## config.mk

```make
export PLATFORM = ihp-sg13g2
export DESIGN_NAME = pga_spi_writer
export DESIGN_NICKNAME = d
export VERILOG_FILES = /design/src/rtl/pga_spi_writer.sv
export SDC_FILE = /design/constraint.sdc
export NUM_CORES = 1
export LEC_CHECK = 0
export BUFFER_PORTS_ARGS = -buffer_cell sg13g2_buf_4
export CORE_MARGIN = 25
export CORE_UTILIZATION = 55
export DETAILED_ROUTE_END_ITERATION = 7
export GPL_ROUTABILITY_DRIVEN = 0
export PLACE_DENSITY_LB_ADDON = 0.12
export SYNTH_ARGS = -nofsm -noshare
export SYNTH_HDL_FRONTEND = slang
export SYNTH_SLANG_ARGS = --single-unit
```

## constraint.sdc

```tcl
create_clock -name clk -period 1.75 [get_ports clk]
set_clock_uncertainty 0.2 [all_clocks]
set_input_delay 0 -clock clk [delete_from_list [all_inputs] [get_ports clk]]
set_output_delay 0 -clock clk [all_outputs]
set_load 0.01 [all_outputs]
```

## src/rtl/pga_spi_writer.sv

```systemverilog
// pga_spi_writer: serialises a PGA gain code to the AFE over a write-only,
// mode-0 SPI link. The frame is {CMD_BYTE, code} and goes out MSB first.
// The block reports busy/done to the signal-chain controller and keeps a
// copy of the code currently held by the PGA.
module pga_spi_writer #(
  parameter int                CLK_FREQ   = 100_000_000,
  parameter int                SCLK_FREQ  = 10_000_000,
  parameter int                CODE_W     = 8,
  parameter logic [7:0]        CMD_BYTE   = 8'h40,
  parameter logic [CODE_W-1:0] RESET_CODE = '0,
  parameter bit                SKIP_SAME  = 1'b1
) (
  input  logic              clk,
  input  logic              rst,
  input  logic [CODE_W-1:0] code_i,
  input  logic              set_i,
  output logic              busy_o,
  output logic              done_o,
  output logic              dropped_o,
  output logic [CODE_W-1:0] code_o,
  output logic              spi_cs_n_o,
  output logic              spi_sclk_o,
  output logic              spi_mosi_o
);

  // Half SCLK period in system clocks.
  localparam int H      = (SCLK_FREQ > 0) ? CLK_FREQ / (2 * SCLK_FREQ) : 0;
  localparam int HCNT_W = (H > 1) ? $clog2(H) : 1;

  localparam logic [HCNT_W-1:0] H_LOAD   = HCNT_W'(H - 1);
  localparam logic [4:0]        LAST_BIT = 5'd15;
  localparam logic [4:0]        ALL_BITS = 5'd16;

  // Refuse to build with an SCLK that is not an exact even divisor of clk.
  if (H < 1 || (2 * SCLK_FREQ * H) != CLK_FREQ) begin : g_bad_sclk
    $error("pga_spi_writer: CLK_FREQ/(2*SCLK_FREQ) must be an integer >= 1");
  end

  // The frame carries the code in an 8-bit field.
  if (CODE_W < 1 || CODE_W > 8) begin : g_bad_code_w
    $error("pga_spi_writer: CODE_W must be in 1..8");
  end

  typedef enum logic [2:0] {
    S_IDLE,
    S_SETUP,
    S_SHIFT,
    S_RECOVER,
    S_DONE
  } state_t;

  // Write frame: command byte followed by the zero-extended gain code.
  function automatic logic [15:0] build_frame(input logic [CODE_W-1:0] code);
    return {CMD_BYTE, 8'(code)};
  endfunction

  state_t              state, state_nxt;
  logic [HCNT_W-1:0]   hcnt, hcnt_nxt;
  logic [4:0]          bit_cnt, bit_nxt;
  logic                cs_n_nxt, sclk_nxt, mosi_nxt;
  logic                load, shift, commit;
  logic                hcnt_zero;
  logic [15:0]         frame_w;
  logic [14:0]         sr;
  logic [CODE_W-1:0]   pend_code;

  assign frame_w   = build_frame(code_i);
  assign hcnt_zero = (hcnt == '0);

  // Next-state, counter and pin decisions; every phase lasts H clocks.
  always_comb begin
    state_nxt = state;
    hcnt_nxt  = hcnt;
    bit_nxt   = bit_cnt;
    cs_n_nxt  = spi_cs_n_o;
    sclk_nxt  = spi_sclk_o;
    mosi_nxt  = spi_mosi_o;
    load      = 1'b0;
    shift     = 1'b0;
    commit    = 1'b0;

    case (state)
      S_IDLE: begin
        if (set_i) begin
          load = 1'b1;
          if (SKIP_SAME && (code_i == code_o)) begin
            state_nxt = S_DONE;
          end else begin
            state_nxt = S_SETUP;
            hcnt_nxt  = H_LOAD;
            bit_nxt   = '0;
            cs_n_nxt  = 1'b0;
            sclk_nxt  = 1'b0;
            mosi_nxt  = frame_w[15];
          end
        end
      end

      S_SETUP: begin
        if (hcnt_zero) begin
          state_nxt = S_SHIFT;
          hcnt_nxt  = H_LOAD;
          sclk_nxt  = 1'b1;
        end else begin
          hcnt_nxt = hcnt - HCNT_W'(1);
        end
      end

      S_SHIFT: begin
        if (!hcnt_zero) begin
          hcnt_nxt = hcnt - HCNT_W'(1);
        end else if (spi_sclk_o) begin
          // Falling edge: present the next bit; after the last bit the low
          // phase is CS hold time and mosi is parked at 0.
          sclk_nxt = 1'b0;
          hcnt_nxt = H_LOAD;
          bit_nxt  = bit_cnt + 5'd1;
          shift    = 1'b1;
          mosi_nxt = (bit_cnt == LAST_BIT) ? 1'b0 : sr[14];
        end else if (bit_cnt == ALL_BITS) begin
          state_nxt = S_RECOVER;
          hcnt_nxt  = H_LOAD;
          cs_n_nxt  = 1'b1;
          mosi_nxt  = 1'b0;
        end else begin
          sclk_nxt = 1'b1;
          hcnt_nxt = H_LOAD;
        end
      end

      S_RECOVER: begin
        if (hcnt_zero) begin
          state_nxt = S_DONE;
        end else begin
          hcnt_nxt = hcnt - HCNT_W'(1);
        end
      end

      S_DONE: begin
        state_nxt = S_IDLE;
        commit    = 1'b1;
        hcnt_nxt  = '0;
        bit_nxt   = '0;
      end

      default: begin
        state_nxt = S_IDLE;
      end
    endcase
  end

  // Control state, counters and registered pins; reset aborts any frame in flight.
  always_ff @(posedge clk or posedge rst) begin
    if (rst) begin
      state      <= S_IDLE;
      hcnt       <= '0;
      bit_cnt    <= '0;
      spi_cs_n_o <= 1'b1;
      spi_sclk_o <= 1'b0;
      spi_mosi_o <= 1'b0;
      busy_o     <= 1'b0;
      done_o     <= 1'b0;
      dropped_o  <= 1'b0;
      code_o     <= RESET_CODE;
    end else begin
      state      <= state_nxt;
      hcnt       <= hcnt_nxt;
      bit_cnt    <= bit_nxt;
      spi_cs_n_o <= cs_n_nxt;
      spi_sclk_o <= sclk_nxt;
      spi_mosi_o <= mosi_nxt;
      busy_o     <= (state_nxt != S_IDLE);
      done_o     <= (state_nxt == S_DONE);
      dropped_o  <= set_i && (state != S_IDLE);
      if (commit) begin
        code_o <= pend_code;
      end
    end
  end

  // Frame data: loaded on accept, shifted left at every falling sclk edge.
  always_ff @(posedge clk) begin
    if (load) begin
      sr        <= frame_w[14:0];
      pend_code <= code_i;
    end else if (shift) begin
      sr <= {sr[13:0], 1'b0};
    end
  end

endmodule

```

== Yosys cells after proc, flatten, opt, wreduce, memory -nomap -nowiden ==
Cells that the tools add are included.
Widths: inputs -> output; s select.
Storage, ports and cells
  output and inout bits: 14
  input bits: 11
  logic and storage cells: 90
  register bits: 48
Cells by class
  add/sub/neg operators: 2
  reduce and logical (&&, ||, !) cells: 16
  mux-type cells: 42
  equality and inequality tests: 17
Operators with widths (count)
  $mux 3: 11
  $pmux 3 s4: 2
  $mux 5: 4
  $mux 1: 19
  $mux 8: 2
  $ne 2x2->1 const B: 8
  $pmux 5 s3: 1
  $reduce_and 5->1: 3
  $reduce_bool 3->1: 4
  $eq 8x8->1: 1
  $eq 3x2->1 const B: 2
  $eq 3x3->1 const B: 2
  $logic_not 3->1: 2
  $reduce_and 6->1: 1
  $add 5x1->5 const B: 1
  $eq 5x4->1 const B: 1
  $eq 5x5->1 const B: 1
  $pmux 1 s2: 2
  $reduce_and 4->1: 1
  $reduce_bool 2->1: 2
  $reduce_bool 4->1: 1
  $eq 3x1->1 const B: 1
  $ne 3x3->1 const B: 1
  $pmux 1 s3: 1
  other kinds (3): 3

== Depth between registers and ports, before layout ==
Gate-level depths: netlist (run 1).
  depth in word-level cells: 6
  mapped depth: 8
  depth with buffers taken out: 5

== Worst setup path after synthesis (run 1) ==
No wires, ideal clock.
  path kind: register -> register
  start: reg state[2]
  end: reg sr[5]
  slack: 390 ps
  period minus slack after synthesis: 1360 ps
  stages on the path, launching flop included: 8
  data required time: 1428 ps
  path buffers: 2
  arrival: 1038 ps
  path through: dfrbpq_1 > nand2b_2 > nor2_2 > and3_1 > buf_8 > buf_16 > mux2_1 > mux2_1
Between the ends
  word-level cells in the longest chain between the ends: 3
Ends and longest elaborated chain
  start: declaration: line 57  | state_t state, state_nxt;
  start signal: assignment: line 166  | state <= state_nxt;
  $eq 3x2->1 or $logic_not 3->1 (tied branches): line 82  | case (state)
  $mux 1: line 82
  $reduce_bool 2->1 (no line) or $mux 8 (tied branches)
  end signal: assignment: line 184  | sr <= frame_w[14:0];
  end signal: assignment: line 187  | sr <= {sr[13:0], 1'b0};
  end: declaration: line 64  | logic [14:0] sr;
Parallel ways exist; a longest one is shown, timed or not.
A chain may end at the register's enable or synchronous reset.

== Worst setup path after layout (run 1) ==
  start: reg hcnt[0]
  end: reg bit_cnt[4]
Between the ends
  word-level cells in the longest chain between the ends: 3
Ends and longest elaborated chain
  start: declaration: line 58  | logic [HCNT_W-1:0] hcnt, hcnt_nxt;
  start signal: assignment: line 167  | hcnt <= hcnt_nxt;
  $logic_not 3->1: line 68  | assign hcnt_zero = (hcnt == '0);
  $ne 2x2->1 (no line)
  $reduce_and 5->1 (no line)
  end signal: assignment: line 168  | bit_cnt <= bit_nxt;
  end: declaration: line 59  | logic [4:0] bit_cnt, bit_nxt;
No other way between the ends.

==> impl_metrics.ini, run 1 <==
[power_and_ir_drop]
p_per_area_nw_per_um2 = 726
p_comb_share_pct = 27.1
clkPwrFrac_pct = 11.3
power_switching_uw = 873
p_seq_share_pct = 61.6
totalPowerFinal_mw = 3.64
p_sw_share_pct = 24.0
leakage_nw = 169
ir_drop_mv = 5.29
power.internal_mw = 2.77

[sta]
slew_viol_final = 0
setup_tns_ns = 0
setup_violations = 0
max_clock_freq_ghz = 0.676
hold_viol = 0
drv_fanout = 0
period_needed_ns = 1.48
rsz0062_at_grt = no
tightest_slew_ns = 0.263
fin_crit_sh_pct = 84.5
relSlewSlack_pct = 89.5

[drt]
vias = 1679
antenna_left = 0
wl_metal2_mm = 3.55
vias_per_cell = 5.79
dr_wl_metal4_um = 59
route.metal3.wl_mm = 3.00
firstDrtPassIters = 4
drtIter0Drc = 118
maxUsedRoutingLayer = Metal4
avgRoutedWirePerCell_um = 22.8
drc = 0
wl_mm = 6.61

[synth]
synth_mux_area_share_pct = 12.9
mappedNetlistArea_um2 = 4230
ys.flop_type = dfrbpq_1
synth_top_area_cell = dfrbpq_1
synthTopCellsByCount = dfrbpq_1 (47), mux2_1 (30), nand2_1 (23), a21oi_1 (13), nand3_1 (13)
synth_comb_area_leader = simple AND/OR/NAND/NOR gates
yosysMostFrequentCell = dfrbpq_1
syn-instance-count = 215
yosysUniqueCellTypes = 33
yosysWarnings = 1
yosys.area_share.simple_pct = 16.9
synth-seq-cells = 47
synth.area.top_cells = dfrbpq_1 (54%), mux2_1 (13%), nand2_1 (3.9%)
syn_area_per_cell_um2 = 19.7
synthXorXnorAreaFrac_pct = 3.43
synth_top_area_share_pct = 54.4
synth_compound_area_share_pct = 7.59
ys_seq_area_share_pct = 54.4

[critical_path]
worst-setup-path-type = register to register
crit_chain = nor3_2, and3_1, buf_1, and2_1, a21o_1
crit_path_start_kind = register
cp.buffers_inverters = 1
worst_ep_required_time_ns = 1.67
cp_top_family = simple AND/OR/NAND/NOR gates
crit_fanout = 8
endpoint_kind = register
worst_path_largest_cell_delay_ns = 0.31
cp.arrival_ns = 1.40
cp_slowest_cell = and3_1

[global_routing]
grt_max_degree = 9
grt_pass1_wl_mm = 11.0
grt_use_total_pct = 5.05
overflow = 0
antenna_found_initial = 0
grt_pass1_vias = 1826

[placement]
port_buffers = 24
dp_hpwl_mm = 5.02
dp.cells = 270

[finish]
finish.utilization_pct = 69.5
drive_above_1_share_pct = 13.8
nFillCells = 339
nets = 302
syn_to_final_growth_pct = 18.7
insertedDiodeCount = 0
fin_cells = 290
regArea_um2 = 2300
multi_input_area_um2 = 1730

[clock_network]
cts_setup_buffers = 0
cts_buffers = 9
cts_tree = done
clk_latency_ns = 0.24
cts_max_path_buffers = 2
path_clk_slew_ns = 0.05
clock_sinks = 47
cts-root-buf = buf_4
htree_levels = 3

[floorplan]
dieArea_um2 = 19000
die_w_um = 138
pin_count = 25
dieHeight_um = 138
core_um2 = 7220
fp-row-count = 22
nWellTaps = 0
start_util_pct = 58.5

[hold_path]
hold_path_class = register to register

[status]
run_status = complete, no violations

[run]
max_cap_viol_count = 0
[state kept, by name (all words and copies together), names as in the netlist]
register,flops
sr,15
code_o,8
pend_code,8
bit_cnt,5
hcnt,3
state,3
busy_o,1
dropped_o,1
spi_cs_n_o,1
spi_mosi_o,1
spi_sclk_o,1
[final timing paths]
path,to,startpoint,slack (ns),cells past startpoint
hold reg to reg,pend_code[0]$_DFFE_PP_,pend_code[0]$_DFFE_PP_,0.09,2
min in group asynchronous,state[1]$_DFF_PP0_,rst,0.27,3
hold / removal,pend_code[0]$_DFFE_PP_,pend_code[0]$_DFFE_PP_,0.09,2
setup / recovery,bit_cnt[4]$_DFFE_PP0P_,hcnt[0]$_DFFE_PP0P_,0.27,5
setup reg to reg,bit_cnt[4]$_DFFE_PP0P_,hcnt[0]$_DFFE_PP0P_,0.27,5
max in group asynchronous,code_o[7]$_DFFE_PP0P_,rst,0.78,4
[tightest hold or removal path, stage by stage, from the launching register on]
cell and delay, ns:
dfrbpq_1 0.18, nand2_1 0.04, o21ai_1 0.04
[power groups by stage]
| stage | clock, mW | sequential, mW | combinational (mW) |
|---|---|---|---|
| after global routing | 0.465 | 2.29 | 1.10 |
| after floorplan | 0 | 2.23 | 0.678 |
| after global placement | 0 | 2.25 | 0.965 |
| after CTS | 0.428 | 2.25 | 0.999 |
| after detailed placement | 0 | 2.27 | 0.980 |
| final | 0.413 | 2.24 | 0.987 |
[area by class of cell]
class	count	share of cell area (%)
tie cells	23	3.33
clock inverters	1	0.108
repair buffers	52	12.8
inverters	8	0.868
flip-flops and latches	47	45.9
multi-input cells	150	34.4
clock buffers	9	2.60
[per-layer routing]
| metal | track usage [%] | up-vias |
|---|---|---|
| Metal5 | 0 | - |
| Metal4 | 0 | 0 |
| Metal3 | 8.09 | 16 |
| Metal2 | 12.6 | 743 |
| Metal1 | - | 920 |
[metrics by stage]
stage               instance area, um2  hold slack (ns)  setup WS (ns)
finish                            5020           0.0874          0.272
global route                      5020            0.101          0.174
CTS                               5020           0.0928          0.267
detailed placement                4720          0.00619          0.297
global placement                  4720          0.00560          0.320
floorplan                         4390          -0.0781          0.390
[placed cells by master, fill, tap and decap left out, drive strengths merged]
cell,netlist,routed
buf,9,51
dfrbpq,47,47
mux2,30,30
nand2,24,24
tiehi,1,23
a21oi,13,13
nand3,13,13
nor2,12,12
o21ai,10,10
dlygate4sd3,0,10
xor2,9,9
inv,8,9
nor3,6,6
nor4,6,6
and2,4,4
nand4,4,4
a21o,4,4
a22oi,3,3
nor2b,3,3
or3,2,2
a221oi,2,2
nand2b,2,2
or2,1,1
and3,1,1
xnor2,1,1
[kinds of logic after synthesis]
logic type | count (synthesis)
compound gates | 32
mux | 30
flops | 47
xor+xnor | 10
simple gates | 78
buf+inv | 17
other cells | 1
[repair_timing]
item	4_1_cts	5_1_grt
hold buffers	10	0
endpoints found under the hold margin	29	0
gates resized for setup	0	0
Power figures use the tool's default switching activity.
==> run 2, diff against run 1 <==
==> constraint.sdc (replaced) <==
create_clock -name clk -period 1.5 [get_ports clk]
set_clock_uncertainty 0.2 [all_clocks]
set_input_delay 0 -clock clk [delete_from_list [all_inputs] [get_ports clk]]
set_output_delay 0 -clock clk [all_outputs]
set_load 0.01 [all_outputs]
==> run 2 against run 1 <==
  * Hold slack better by 0.0025 ns
  * Global-route usage rose by 0.27 points
  * Non-clock buffer count is 8 higher
  * Combinational power up 22%
  * Power grew 18%
  * Critical path type unchanged
  * Critical endpoint is now bit_cnt[1]$_DFFE_PP0P_
==> impl_metrics.ini, run 2 (synthesis results as in run 1) <==
[status]
run_status = complete, no violations

[sta]
slew_viol_final = 0
setup_tns_ns = 0
hold_viol = 0
rsz0062_at_grt = no
max_clock_freq_ghz = 0.709
setup_violations = 0
period_needed_ns = 1.41
fin_crit_sh_pct = 94.0
relSlewSlack_pct = 89.6
drv_fanout = 0
tightest_slew_ns = 0.261

[critical_path]
crit_chain = xor2_1, nor4_2, nand3_1, buf_1, nand4_1, nor2b_1
crit_fanout = 5
reg2reg_depth = 6
cp.arrival_ns = 1.31
worstReg2RegStart = code_o[7]$_DFFE_PP0P_
worst-setup-path-type = register to register
worst_ep_required_time_ns = 1.40
cp.buffers_inverters = 1
endpoint_kind = register
r2r_end = bit_cnt[1]$_DFFE_PP0P_
worst_path_largest_cell_delay_ns = 0.27
rrSetupSlack_ns = 0.09
cp_slowest_cell = nor4_2
cp_top_family = simple AND/OR/NAND/NOR gates
crit_path_start_kind = register

[placement]
dp_hpwl_mm = 5.39
dp.cells = 278
place_area_um2 = 4780
port_buffers = 24

[floorplan]
die_w_um = 138
start_util_pct = 58.5
nWellTaps = 0
dieHeight_um = 138
pin_count = 25
dieArea_um2 = 19000
core_um2 = 7220
fp-row-count = 22

[clock_network]
cts_max_path_buffers = 2
clk_latency_ns = 0.23
htree_levels = 3
cts-root-buf = buf_4
cts_tree = done
clock_sinks = 47
cts_buffers = 9
path_clk_slew_ns = 0.04

[run]
max_cap_viol_count = 0

[hold_path]
min_to = pend_code[0]$_DFFE_PP_
hold_path_class = register to register
min_path_cells = 2
hp-start = pend_code[0]$_DFFE_PP_

[drt]
vias_per_cell = 5.89
wl_mm = 7.10
drtIter0Drc = 70
vias = 1756
antenna_left = 0
drc = 0
avgRoutedWirePerCell_um = 23.8
firstDrtPassIters = 4

[finish]
nets = 310
largest-register = sr
top_regs = sr: 15 flops, code_o: 8 flops, pend_code: 8 flops
final_common_cell = dfrbpq_1
largest_register_ffs = 15
insertedDiodeCount = 0
stdcell_area_um2 = 5080
drive_above_1_share_pct = 14.1
nFillCells = 331
mostFrequentLayoutCells = dfrbpq_1 (47), buf_4 (33), mux2_1 (30)
syn_to_final_growth_pct = 20.2
fin_cells = 298

[global_routing]
antenna_found_initial = 0
overflow = 0
grt_max_degree = 9
grt_pass1_wl_mm = 11.5
grt_use_total_pct = 5.32
grt_pass1_vias = 1872

[power_and_ir_drop]
ir_drop_mv = 5.65
leakage_nw = 166
p_per_area_nw_per_um2 = 844
totalPowerFinal_mw = 4.29
-- run 2: worst max-delay path by stage --
stage                           from                     end  slack (ns)  cells past startpoint
3_3_place_gp   code_o[6]$_DFFE_PP0P_  spi_sclk_o$_DFFE_PP0P_        0.11                      5
6_report       code_o[7]$_DFFE_PP0P_  bit_cnt[1]$_DFFE_PP0P_        0.09                      6
2_1_floorplan     state[2]$_DFF_PP0_         sr[5]$_DFFE_PP_        0.14                      7
4_1_cts        code_o[6]$_DFFE_PP0P_  spi_sclk_o$_DFFE_PP0P_        0.08                      5
3_5_place_dp   code_o[6]$_DFFE_PP0P_  spi_sclk_o$_DFFE_PP0P_         0.1                      5
5_1_grt        code_o[7]$_DFFE_PP0P_  bit_cnt[1]$_DFFE_PP0P_       0.008                      6
-- run 2: worst min-delay path, stage by stage (launching register included) --
cell and delay (ns):
dfrbpq_1 0.18, nand2_1 0.04, o21ai_1 0.04
-- run 2: where the power goes --
part | internal (mW) | switching [mW]
sequential | 2.38 | 0.234
combinational | 0.645 | 0.550
clock | 0.222 | 0.259
-- run 2: what timing repair did --
item | 4_1_cts | 5_1_grt
resized for setup | 0 | 2
hold buffers | 10 | 0
endpoints found under the hold margin | 29 | 0
setup buffers | 0 | 0
setup endpoints to repair | 0 | 2
-- run 2: cell type report --
cell class / count / area (um2) / area share [%]
Timing Repair Buffer: 60 / 700 / 13.8
Multi-Input combinational cell: 150 / 1730 / 34.1
Clock inverter: 1 / 5.44 / 0.107
Inverter: 8 / 43.5 / 0.857
Tie cell: 23 / 167 / 3.28
Clock buffer: 9 / 131 / 2.57
Sequential cell: 47 / 2300 / 45.3
-- run 2: per-stage QoR --
stage / hold slack [ns] / worst slack [ns] / utilization [%]
after global routing: 0.111 / 0.00845 / 70.3
after floorplan: -0.0781 / 0.140 / -
after global placement: 0.00713 / 0.106 / 66.1
final: 0.0900 / 0.0902 / 70.3
after detailed placement: 0.00721 / 0.0965 / 66.1
after CTS: 0.0934 / 0.0845 / 70.3
-- run 2: metal layers --
metal	GRT usage, %	vias up	routed length (um)
Metal1	-	937	-
Metal4	0	2	46
Metal3	8.27	9	3170
Metal5	0	-	3
Metal2	13.6	808	3880
==> run 3, diff against run 2 <==
--- a/config.mk
+++ b/config.mk
@@ -8,9 +8,10 @@
 export BUFFER_PORTS_ARGS = -buffer_cell sg13g2_buf_4
 export CORE_MARGIN = 25
 export CORE_UTILIZATION = 55
+export CTS_CLUSTER_SIZE = 8
 export DETAILED_ROUTE_END_ITERATION = 7
 export GPL_ROUTABILITY_DRIVEN = 0
-export PLACE_DENSITY_LB_ADDON = 0.12
+export PLACE_DENSITY = 0.87
 export SYNTH_ARGS = -nofsm -noshare
 export SYNTH_HDL_FRONTEND = slang
 export SYNTH_SLANG_ARGS = --single-unit
==> run 3 against run 2 <==
  * Sequential cell count stayed put
  * Clock power is 2% higher
  * Sequential power hardly changed
  * Count of clock-buffer cells in the layout stayed put
  * Hold slack better by 0.011 ns
  * First-iteration DRC count is 13% higher
  * Register-to-register slack better by 0.02 ns
  * Wire length is 1.5% higher
  * Critical path depth is 1 higher
  * Final cell count is 1.3% lower
  * Setup slack worse by 0.0037 ns
  * Combinational power hardly changed
  * Largest cell class unchanged
==> impl_metrics.ini, run 3 (synthesis results as in run 1) <==
[clock_network]
clock_sinks = 47
cts_buffers = 9
path_clk_slew_ns = 0.05
cts_tree = done
cts_max_path_buffers = 2
htree_levels = 3
clk_latency_ns = 0.23
cts-root-buf = buf_4

[placement]
dp_hpwl_mm = 5.42
port_buffers = 24
dp.cells = 273
dp_slack_ns = 0.124

[critical_path]
worst_path_largest_cell_delay_ns = 0.37
endpoint_kind = register
crit_fanout = 5
worst_ep_required_time_ns = 1.42
cp_slowest_cell = dlygate4sd3_1
worst-setup-path-type = input port to register
crit_path_start_kind = input port
cp.arrival_ns = 1.33
crit_chain = dlygate4sd3_1, buf_4, xor2_1, nor4_2, a21oi_1, a221oi_1, nor3_1

[floorplan]
nWellTaps = 0
start_util_pct = 58.5
die_w_um = 138
pin_count = 25
dieArea_um2 = 19000
core_um2 = 7220
dieHeight_um = 138
fp-row-count = 22

[global_routing]
grt_max_degree = 9
overflow = 0
antenna_found_initial = 0
grt_pass1_wl_mm = 11.6
grt_pass1_vias = 1801
grt_use_total_pct = 5.37

[finish]
nets = 306
fin_cells = 294
syn_to_final_growth_pct = 19.8
regArea_um2 = 2300
finish.utilization_pct = 70.1
drive_above_1_share_pct = 15.3
final_common_cell = dfrbpq_1
mostFrequentLayoutCells = dfrbpq_1 (47), buf_4 (34), mux2_1 (30)
largest-register = sr
insertedDiodeCount = 0
multi_input_area_um2 = 1730
nFillCells = 330
top_regs = sr: 15 flops, code_o: 8 flops, pend_code: 8 flops
largest_register_ffs = 15

[drt]
drc = 0
route.metal3.wl_mm = 2.87
dr_wl_metal4_um = 229
vias = 1739
wl_mm = 7.21
vias_per_cell = 5.91
drtIter0Drc = 79
avgRoutedWirePerCell_um = 24.5
firstDrtPassIters = 4
wl_metal2_mm = 4.11
antenna_left = 0

[sta]
rsz0062_at_grt = no
drv_fanout = 0
setup_violations = 0
period_needed_ns = 1.41
max_clock_freq_ghz = 0.707
fin_crit_sh_pct = 94.2
hold_viol = 0
relSlewSlack_pct = 88.3
tightest_slew_ns = 0.294
slew_viol_final = 0
setup_tns_ns = 0
hold_slack_ns = 0.101
fin_ws_ns = 0.0866

[power_and_ir_drop]
ir_drop_mv = 4.56
leakage_nw = 167
p_per_area_nw_per_um2 = 850

[status]
run_status = complete, no violations

[run]
max_cap_viol_count = 0

[hold_path]
hold_path_class = register to register
run 3: worst max-delay path, delay by kind of cell:
family	cells	cell delay [ns]
AO/OA/AOI/OAI	2	0.44
buffers and inverters	2	0.46
AND/OR/NAND/NOR	2	0.31
XOR/XNOR	1	0.12
run 3: metrics by stage:
stage	power (mW)	area (um2)
6_report	4.30	5070
5_1_grt	4.52	5070
4_1_cts	4.31	5050
3_5_place_dp	3.80	4750
3_3_place_gp	3.75	4750
2_1_floorplan	3.40	4390
run 3: where the power goes:
group | internal [mW] | switching, mW
Clock | 0.223 | 0.267
Combinational | 0.641 | 0.551
Sequential | 2.38 | 0.241
run 3: what timing repair did:
item	4_1_cts	5_1_grt
endpoints found under the hold margin	29	0
setup buffers	0	1
hold buffers	10	0
endpoints found under the setup margin	0	4
gates resized for setup	0	1
run 3: routing by layer:
| metal | up-vias | track usage, % | share of wire, % |
|---|---|---|---|
| Metal5 | - | 0 | 0 |
| Metal2 | 778 | 14.5 | 57 |
| Metal3 | 36 | 7.62 | 40 |
| Metal1 | 925 | - | - |
| Metal4 | 0 | 0.212 | 3.2 |
run 3: final timing paths:
path | end | slack, ns | depth (start not counted) | start
max in group asynchronous | code_o[3]$_DFFE_PP0P_ | 0.51 | 4 | rst
worst max register to register | spi_sclk_o$_DFFE_PP0P_ | 0.11 | 5 | code_o[1]$_DFFE_PP0P_
worst min register to register | sr[11]$_SDFFE_PP0P_ | 0.10 | 2 | sr[11]$_SDFFE_PP0P_
worst min-delay path | sr[11]$_SDFFE_PP0P_ | 0.10 | 2 | sr[11]$_SDFFE_PP0P_
min in group asynchronous | spi_cs_n_o$_DFFE_PP1P_ | 0.29 | 3 | rst
worst max-delay path | spi_sclk_o$_DFFE_PP0P_ | 0.09 | 7 | code_i[2]
run 3: final cells by class:
cell class / instances / area share, %
Timing Repair Buffer: 56 / 13.5
Multi-Input combinational cell: 150 / 34.2
Clock buffer: 9 / 2.58
Sequential cell: 47 / 45.5
Inverter: 8 / 0.860
Clock inverter: 1 / 0.107
Tie cell: 23 / 3.30
